**config.mk**
```make
export PLATFORM = asap7
export DESIGN_NAME = uart_tx_arbiter
export DESIGN_NICKNAME = d
export VERILOG_FILES = /design/src/rtl/uart_tx_arbiter.sv
export SDC_FILE = /design/constraint.sdc
export NUM_CORES = 1
export LEC_CHECK = 0
export ABC_AREA = 1
export BUFFER_PORTS_ARGS = -buffer_cell BUFx2_ASAP7_75t_R
export CORE_MARGIN = 2.5
export CORE_UTILIZATION = 40
export CORNER = TC
export CTS_CLUSTER_SIZE = 10
export DETAILED_ROUTE_END_ITERATION = 7
export GPL_TIMING_DRIVEN = 0
export PLACE_DENSITY = 0.69
export SETUP_SLACK_MARGIN = 5.0
export SYNTH_ARGS = -nofsm -noshare
export SYNTH_HDL_FRONTEND = slang
export SYNTH_SLANG_ARGS = --single-unit
```
**constraint.sdc**
```tcl
# times in ps, capacitances in fF
create_clock -name clk -period 337 [get_ports clk]
set_input_delay 67.4 -clock clk [delete_from_list [all_inputs] [get_ports clk]]
set_output_delay 67.4 -clock clk [all_outputs]
set_load 1 [all_outputs]
```
**src/rtl/uart_tx_arbiter.sv**
```systemverilog
// Round-robin arbiter that shares one UART transmit engine between NUM_REQ byte producers.
// Each granted byte is issued to the engine, tracked to tx_done, then followed by an idle gap.
module uart_tx_arbiter #(
   parameter int NUM_REQ    = 4,
   parameter int DATA_BITS  = 8,
   parameter int GAP_CYCLES = 2
) (
   input  logic                           clk,
   input  logic                           reset,
   input  logic [NUM_REQ-1:0]             req_valid,
   input  logic [NUM_REQ*DATA_BITS-1:0]   req_data,
   output logic [NUM_REQ-1:0]             req_ready,
   output logic                           tx_start,
   output logic [DATA_BITS-1:0]           tx_data,
   input  logic                           tx_busy,
   input  logic                           tx_done,
   output logic [$clog2(NUM_REQ)-1:0]     grant_id,
   output logic                           active
);

   localparam int IDX_W = $clog2(NUM_REQ);
   localparam int GAP_W = (GAP_CYCLES > 2) ? $clog2(GAP_CYCLES) : 1;
   localparam logic [GAP_W-1:0] GAP_LOAD = (GAP_CYCLES > 0) ? GAP_W'(GAP_CYCLES - 1) : '0;
   localparam logic [IDX_W-1:0] LAST_RST = IDX_W'(NUM_REQ - 1);

   typedef enum logic [1:0] {
      ST_IDLE,
      ST_ISSUE,
      ST_WAIT_DONE,
      ST_GAP
   } state_t;

   state_t               state_q, state_d;
   logic [DATA_BITS-1:0] tx_data_q, tx_data_d;
   logic [IDX_W-1:0]     grant_id_q, grant_id_d;
   logic [IDX_W-1:0]     last_q, last_d;
   logic [GAP_W-1:0]     gap_cnt_q, gap_cnt_d;

   logic                 win_found;
   logic [IDX_W-1:0]     win_idx;
   logic [IDX_W-1:0]     scan_idx;
   logic [DATA_BITS-1:0] win_data;

   // Scan starts just after the last grant, so the previous winner is checked last.
   always_comb begin
      win_found = 1'b0;
      win_idx   = '0;
      scan_idx  = '0;
      for (int k = 1; k <= NUM_REQ; k++) begin
         scan_idx = IDX_W'((int'(last_q) + k) % NUM_REQ);
         if (!win_found && req_valid[scan_idx]) begin
            win_found = 1'b1;
            win_idx   = scan_idx;
         end
      end
   end

   always_comb begin
      win_data = '0;
      for (int i = 0; i < NUM_REQ; i++) begin
         if (win_idx == IDX_W'(i)) begin
            win_data = req_data[i*DATA_BITS +: DATA_BITS];
         end
      end
   end

   always_comb begin
      state_d    = state_q;
      tx_data_d  = tx_data_q;
      grant_id_d = grant_id_q;
      last_d     = last_q;
      gap_cnt_d  = gap_cnt_q;
      req_ready  = '0;
      tx_start   = 1'b0;

      unique case (state_q)
         ST_IDLE: begin
            if (win_found) begin
               req_ready[win_idx] = 1'b1;
               tx_data_d          = win_data;
               grant_id_d         = win_idx;
               last_d             = win_idx;
               state_d            = ST_ISSUE;
            end
         end
         // tx_done arriving here belongs to no frame of ours and is ignored.
         ST_ISSUE: begin
            if (!tx_busy) begin
               tx_start = 1'b1;
               state_d  = ST_WAIT_DONE;
            end
         end
         ST_WAIT_DONE: begin
            if (tx_done) begin
               if (GAP_CYCLES == 0) begin
                  state_d = ST_IDLE;
               end else begin
                  gap_cnt_d = GAP_LOAD;
                  state_d   = ST_GAP;
               end
            end
         end
         ST_GAP: begin
            if (gap_cnt_q == '0) begin
               state_d = ST_IDLE;
            end else begin
               gap_cnt_d = gap_cnt_q - 1'b1;
            end
         end
         default: begin
            state_d = ST_IDLE;
         end
      endcase
   end

   always_ff @(posedge clk) begin
      if (reset) begin
         state_q    <= ST_IDLE;
         tx_data_q  <= '0;
         grant_id_q <= '0;
         last_q     <= LAST_RST;
         gap_cnt_q  <= '0;
      end else begin
         state_q    <= state_d;
         tx_data_q  <= tx_data_d;
         grant_id_q <= grant_id_d;
         last_q     <= last_d;
         gap_cnt_q  <= gap_cnt_d;
      end
   end

   assign tx_data  = tx_data_q;
   assign grant_id = grant_id_q;
   assign active   = (state_q != ST_IDLE);

endmodule

```
==> flow_metrics.py, run 1 <==
metrics = {
    "placed_design": {
        "place.gp.congestion": 0.546,
        "dp_hpwl_um": 508,
        "placed_area_um2": 32.1,
        "port_buffers": 55,
    },
    "sta": {
        "relSlewSlack_pct": 84.8,
        "drv_slew": 0,
        "max_freq_ghz": 2.36,
        "finalSetupTns_ps": -498,
        "fin_ws_ps": -86.1,
        "setup_viol_count_final": 14,
        "skew_ps": 1.97,
        "finalHoldViolations": 0,
        "worstMarginPinSlew_ps": 48.6,
        "rsz0062_at_grt": "true",
        "fin_crit_ps": 423,
        "period_share_pct": 126,
    },
    "clock_network": {
        "numCtsBuffers": 3,
        "clk_path_buf_depth": 2,
        "htree_levels": 1,
        "cts_sinks": 15,
        "cts_hold_buf": 0,
        "cts_tree": "built",
        "clk_pin_slew_worst_paths_ps": 29,
        "clk_latency_ps": 43,
        "cts_root_buffer": "BUFx2",
    },
    "synthesis": {
        "yosys_warnings": 1,
        "yosysUniqueCellTypes": 26,
        "synth_most_common_cell": "INVx1",
        "synthArstFlopShare_pct": 0,
        "seq_area_frac_synth_pct": 16.8,
        "syn_area_um2": 26.0,
        "synth_top_area_share_pct": 16.8,
        "avgSynthCellArea_um2": 0.108,
        "synth_area_leaders": "DFFHQNx1 (17%), NOR3x1 (15%), INVx1 (8.9%)",
        "synth_commonest_cells": "INVx1 (53), NAND2x1 (26), NOR2x1 (26), NOR3x1 (25), AOI21x1 (18)",
        "synth_ff_type": "DFFHQNx1",
        "synth-seq-cells": 15,
        "synth_nets": 280,
        "synthCells": 240,
        "yosys.area.top_type": "DFFHQNx1",
    },
    "worst_setup_path": {
        "r2r-start": "last_q[0]",
        "crit_path_end_kind": "output pin",
        "cp.required_ps": 270,
        "reg2regPathDepth": 13,
        "reg2reg_to": "tx_data[4]",
        "start_kind": "flip-flop",
        "path_class": "flip-flop to output pin",
        "ff2ff_setup_slack_ps": -30,
        "cp_max_fo": 5,
        "cp.arrival_ps": 356,
    },
    "detailed_routing": {
        "ant_nets": 0,
        "vias": 2215,
        "m4_length_um": 47,
        "drt-initial-drc-count": 37,
        "wl_m3_um": 290,
        "wl_m2_um": 238,
        "vias_per_cell": 5.65,
        "top_layer": "M5",
        "drc_errors": 0,
        "routed_wirelength_um": 654,
        "first_pass_iters": 2,
        "avgRoutedWirePerCell_um": 1.67,
    },
    "die": {
        "start_util_pct": 41.6,
        "die_h_um": 13.1,
        "die_w_um": 13.1,
        "design.core.area_um2": 62.6,
        "rows": 29,
        "io_pins": 56,
        "die_area_um2": 171,
    },
    "grt": {
        "first_global_vias": 2152,
        "grt_pass1_wl_um": 997,
        "grt_max_degree": 11,
        "grtUsageTotal_pct": 4.53,
        "grt-ovfl-total": 0,
    },
    "run_status": {
        "violations": "negative setup slack",
        "run_status": "finished, violations left",
    },
    "min_path": {
        "worstHoldEndpoint": "tx_data[0]",
        "hp-class": "input pin to flip-flop",
        "hold_path_depth": 3,
        "worstHoldStart": "req_data[0]",
    },
    "finish": {
        "utilization_pct": 58.2,
        "drive_above_1_share_pct": 41.6,
        "fin_nets": 375,
        "syn2layout_area_growth_pct": 39.9,
        "final_area_um2": 36.4,
        "n_antenna_cell": 0,
    },
    "job": {
        "cap_violations": 0,
    },
}
[timing repair]
action,CTS,global route
gates resized for setup,17,4
hold endpoints to repair,0,0
setup buffers,22,11
gates cloned,1,2
endpoints found under the setup margin,13,14
pin swaps,10,9
[through the flow]
step | cells | hold slack (ps) | worst slack (ps)
3_3_place_gp | 353 | 66.1 | -62.5
4_1_cts | 380 | 42.3 | -81.4
3_5_place_dp | 353 | 66.0 | -63.1
6_report | 392 | 43.0 | -86.1
5_1_grt | 392 | 43.5 | -100
2_1_floorplan | 240 | 64.4 | -20.0
[logic make-up (layout without fill, tap and decap cells)]
family | after synthesis | count (layout) | share of synthesized area (%)
flip-flops | 15 | 15 | 16.8
XOR/XNOR | 2 | 2 | 1.23
AND/OR/NAND/NOR | 104 | 104 | 44.7
AO/OA/AOI/OAI | 54 | 54 | 23.1
buffers and inverters | 65 | 159 | 14.1
[state kept, by name (all words and copies together) (netlist names)]
register   flops
tx_data        8
grant_id       2
last_q         2
state_q        2
gap_cnt_q      1
[layout by cell type (no fill, tap or decap), types with 7 or more instances in the layout]
cell type	instances
NOR3x1	25
OA21x2	7
AND3x1	7
NAND2x2	9
INVx1	52
NOR2x1	22
BUFx3	29
DFFHQNx1	15
BUFx2	62
AO21x1	14
BUFx6f	7
NAND2x1	21
AOI21x1	18
OAI21x1	10
NOR2x2	7
[worst max-delay path by stage]
stage / end / from
after floorplan: req_ready[3] / last_q[0]
after global placement: req_ready[3] / req_valid[3]
after detailed placement: req_ready[3] / req_valid[3]
after CTS: req_ready[0] / last_q[0]
after global routing: req_ready[3] / last_q[0]
final: req_ready[0] / last_q[0]
[per-layer routing]
metal / track usage [%] / vias up
M3: 8.76 / 106
M4: 0.925 / 47
M5: 3.22 / 0
M1: - / 942
M2: 9.21 / 1120
M6: 0 / 0
M7: 0 / -
[critical path: stages (launching register included)]
cell,delay [ps]
DFFHQNx1,63
BUFx6f,29
BUFx6f,19
XNOR2x2,32
BUFx3,24
NOR2x1,13
OAI21x1,15
NOR2x1,15
AOI21x1,18
BUFx6f,23
NOR2x2,15
AND2x2,24
BUFx2,19
[cell type report]
type,count,area [um^2]
Sequential cell,15,4.37
Tap cell,58,1.69
Multi-Input combinational cell,160,18.7
Clock buffer,4,0.292
Fill cell,362,26.2
Timing Repair Buffer,90,7.39
Inverter,54,2.45
Buffer,11,1.47
Power of run 1 is not shown: default switching activity piles up to over one toggle a cycle in this logic, so the estimate is an artifact.
==> inputs of run 2 (changes only) <==
--- a/config.mk
+++ b/config.mk
@@ -5,15 +5,15 @@
 export SDC_FILE = /design/constraint.sdc
 export NUM_CORES = 1
 export LEC_CHECK = 0
-export ABC_AREA = 1
+export ABC_AREA = 0
 export BUFFER_PORTS_ARGS = -buffer_cell BUFx2_ASAP7_75t_R
-export CORE_MARGIN = 2.5
+export CORE_MARGIN = 3
 export CORE_UTILIZATION = 40
 export CORNER = TC
 export CTS_CLUSTER_SIZE = 10
 export DETAILED_ROUTE_END_ITERATION = 7
 export GPL_TIMING_DRIVEN = 0
-export PLACE_DENSITY = 0.69
+export PLACE_DENSITY = 0.74
 export SETUP_SLACK_MARGIN = 5.0
 export SYNTH_ARGS = -nofsm -noshare
 export SYNTH_HDL_FRONTEND = slang
==> flow_metrics.py, run 2 <==
metrics = {
    "finish": {
        "utilization_pct": 63.5,
        "final_common_cell": "BUFx2",
        "syn2layout_area_growth_pct": 45.9,
        "fin_nets": 247,
        "stdcell_count": 250,
        "drive_above_1_share_pct": 68.9,
        "multi_input_area_um2": 10.3,
        "register_area_um2": 4.37,
        "largest_reg_flops": 8,
        "nFillCells": 230,
        "final_cell_mix": "BUFx2 (58), OA21x2 (28), INVx1 (19)",
        "n_antenna_cell": 0,
    },
    "grt": {
        "grtUsageTotal_pct": 4.03,
        "grt_max_degree": 11,
        "first_global_vias": 1554,
        "grt_pass1_wl_um": 763,
        "grt-ovfl-total": 0,
    },
    "synthesis": {
        "synth-simple-area-share_pct": 14.0,
        "yosys_warnings": 1,
        "synth_comb_area_leader": "compound AO/OA/AOI/OAI gates",
        "synthArstFlopShare_pct": 0,
        "synth_commonest_cells": "OA21x2 (28), INVx1 (20), DFFHQNx1 (15), OA211x2 (14), AO21x1 (11)",
        "synth_compound_area_share_pct": 47.3,
        "synth-adder-area-share_pct": 0,
        "synthXorXnorAreaFrac_pct": 0,
        "synth_nets": 175,
        "synth_top_area_share_pct": 26.5,
        "yosysUniqueCellTypes": 22,
        "avgSynthCellArea_um2": 0.122,
        "synthCells": 135,
        "synth_most_common_cell": "OA21x2",
        "synth_ff_type": "DFFHQNx1",
        "synth-seq-cells": 15,
        "syn_area_um2": 16.5,
        "yosys.area.top_type": "DFFHQNx1",
        "seq_area_frac_synth_pct": 26.5,
        "synth_area_leaders": "DFFHQNx1 (27%), OA21x2 (17%), AO211x2 (11%)",
    },
    "detailed_routing": {
        "drc_errors": 0,
        "vias": 1504,
        "vias_per_cell": 6.02,
        "avgRoutedWirePerCell_um": 2.07,
        "drt-initial-drc-count": 38,
        "ant_nets": 0,
        "routed_wirelength_um": 518,
        "first_pass_iters": 2,
    },
    "worst_setup_path": {
        "cp.required_ps": 270,
        "cp.arrival_ps": 302,
        "ff2ff_setup_slack_ps": 16,
        "path_class": "flip-flop to output pin",
        "cp-startpoint": "last_q[1]",
        "crit_path_end_kind": "output pin",
        "reg2regPathDepth": 10,
        "cp_max_fo": 4,
        "r2r-start": "last_q[1]",
        "reg2reg_to": "tx_data[5]",
        "start_kind": "flip-flop",
    },
    "sta": {
        "finalHoldViolations": 0,
        "skew_ps": 5.06,
        "setup_viol_count_final": 4,
        "worstMarginPinSlew_ps": 51.4,
        "period_share_pct": 110,
        "max_freq_ghz": 2.71,
        "drv_slew": 0,
        "fin_ws_ps": -32.1,
        "rsz0062_at_grt": "true",
        "relSlewSlack_pct": 83.9,
        "fin_crit_ps": 369,
        "worst_hold_slack_ps": 33.0,
    },
    "clock_network": {
        "htree_levels": 1,
        "clk_latency_ps": 45,
        "cts_root_buffer": "BUFx2",
        "clk_pin_slew_worst_paths_ps": 31,
        "clk_path_buf_depth": 2,
        "cts_sinks": 15,
        "numCtsBuffers": 3,
        "cts_tree": "built",
    },
    "die": {
        "die_w_um": 12.4,
        "die_h_um": 12.4,
        "io_pins": 56,
        "design.core.area_um2": 37.8,
        "rows": 22,
        "die_area_um2": 154,
        "start_util_pct": 43.5,
    },
    "placed_design": {
        "pre_cts_slack_ps": -14.9,
        "dp_hpwl_um": 437,
        "place.gp.congestion": 0.491,
        "dp_cells": 234,
        "port_buffers": 55,
    },
    "power": {
        "vdd_drop_max_v": 0.00277,
        "power.leakage_nw": 22.1,
        "pwr-share-seq_pct": 31.3,
        "swShare_pct": 30.7,
        "power_density_nw_per_um2": 8870,
        "pwr-share-comb_pct": 50.2,
        "clock_power_share_pct": 18.5,
        "p_switching_mw": 0.0655,
        "power.internal_mw": 0.148,
    },
    "job": {
        "cap_violations": 0,
    },
    "min_path": {
        "worstHoldEndpoint": "grant_id[1]",
        "worstHoldStart": "reset",
        "hold_path_depth": 2,
        "hp-class": "input pin to flip-flop",
    },
    "run_status": {
        "run_status": "finished, violations left",
        "violations": "negative setup slack",
    },
}
==> run 2: cell count changes in the layout (fill, tap and decap cells not counted), sizes merged, moves of 13 or more <==
cell / before / now
INV: 54 / 20
NAND2: 30 / 4
NOR3: 25 / 0
BUF: 105 / 82
NOR2: 29 / 6
OA21: 7 / 28
AOI21: 18 / 1
OA211: 1 / 14
==> run 2: critical path, stage by stage, from the launching register on <==
cell and delay, ps:
DFFHQNx1 73, AND2x4 29, AO21x1 21, AO32x1 33
BUFx6f 21, BUFx12f 17, OR2x6 26, AND4x1 17
BUFx3 18
==> run 2: timing repair <==
item | in CTS | in global routing
setup endpoints to repair | 4 | 4
setup buffers | 10 | 2
pin swaps | 6 | 1
gates resized for setup | 15 | 1
hold buffers | 0 | 0
==> run 2: worst max-delay path by stage <==
stage / to / cells past startpoint
floorplan: req_ready[1] / 7
global placement: req_ready[1] / 9
detailed placement: req_ready[1] / 9
CTS: req_ready[1] / 8
global route: req_ready[1] / 8
finish: req_ready[1] / 8
==> run 2: cell families after synthesis <==
group,after synthesis
DFF,15
and+or+nand+nor,24
buffers and inverters,31
AOI/OAI and AO/OA,65
==> run 2: area by class of cell <==
cell class | instances | share of cell area [%]
clock buffer | 4 | 1.76
buffer | 11 | 6.43
tap | 44 | 5.34
multi-input combinational | 89 | 42.8
sequential | 15 | 18.2
timing repair buffer | 67 | 21.8
inverter | 20 | 3.70
==> run 2: per-layer routing <==
metal  part of all wire, %  wire [um]  global-route usage, %
M4                      13         65                   2.41
M6                       0          0                      0
M5                      19         96                   4.79
M3                      41        214                   6.93
M2                      27        141                   6.19
M7                       0          0                      0
==> run 2: stage by stage <==
step | TNS (ps) | instance area [um^2] | total power [mW]
after floorplan | 0 | 16.5 | 0.136
after global placement | -25.4 | 21.8 | 0.160
after detailed placement | -42.6 | 21.8 | 0.161
after CTS | -106 | 23.8 | 0.212
after global routing | -149 | 24.0 | 0.220
final | -112 | 24.0 | 0.213
==> run 2: power by group through the flow <==
stage / clock network [mW] / logic (mW) / registers [mW]
floorplan: 0 / 0.0670 / 0.0690
global placement: 0 / 0.0902 / 0.0694
detailed placement: 0 / 0.0915 / 0.0695
CTS: 0.0391 / 0.106 / 0.0668
global route: 0.0406 / 0.112 / 0.0673
finish: 0.0394 / 0.107 / 0.0668
Power figures use the tool's default switching activity.
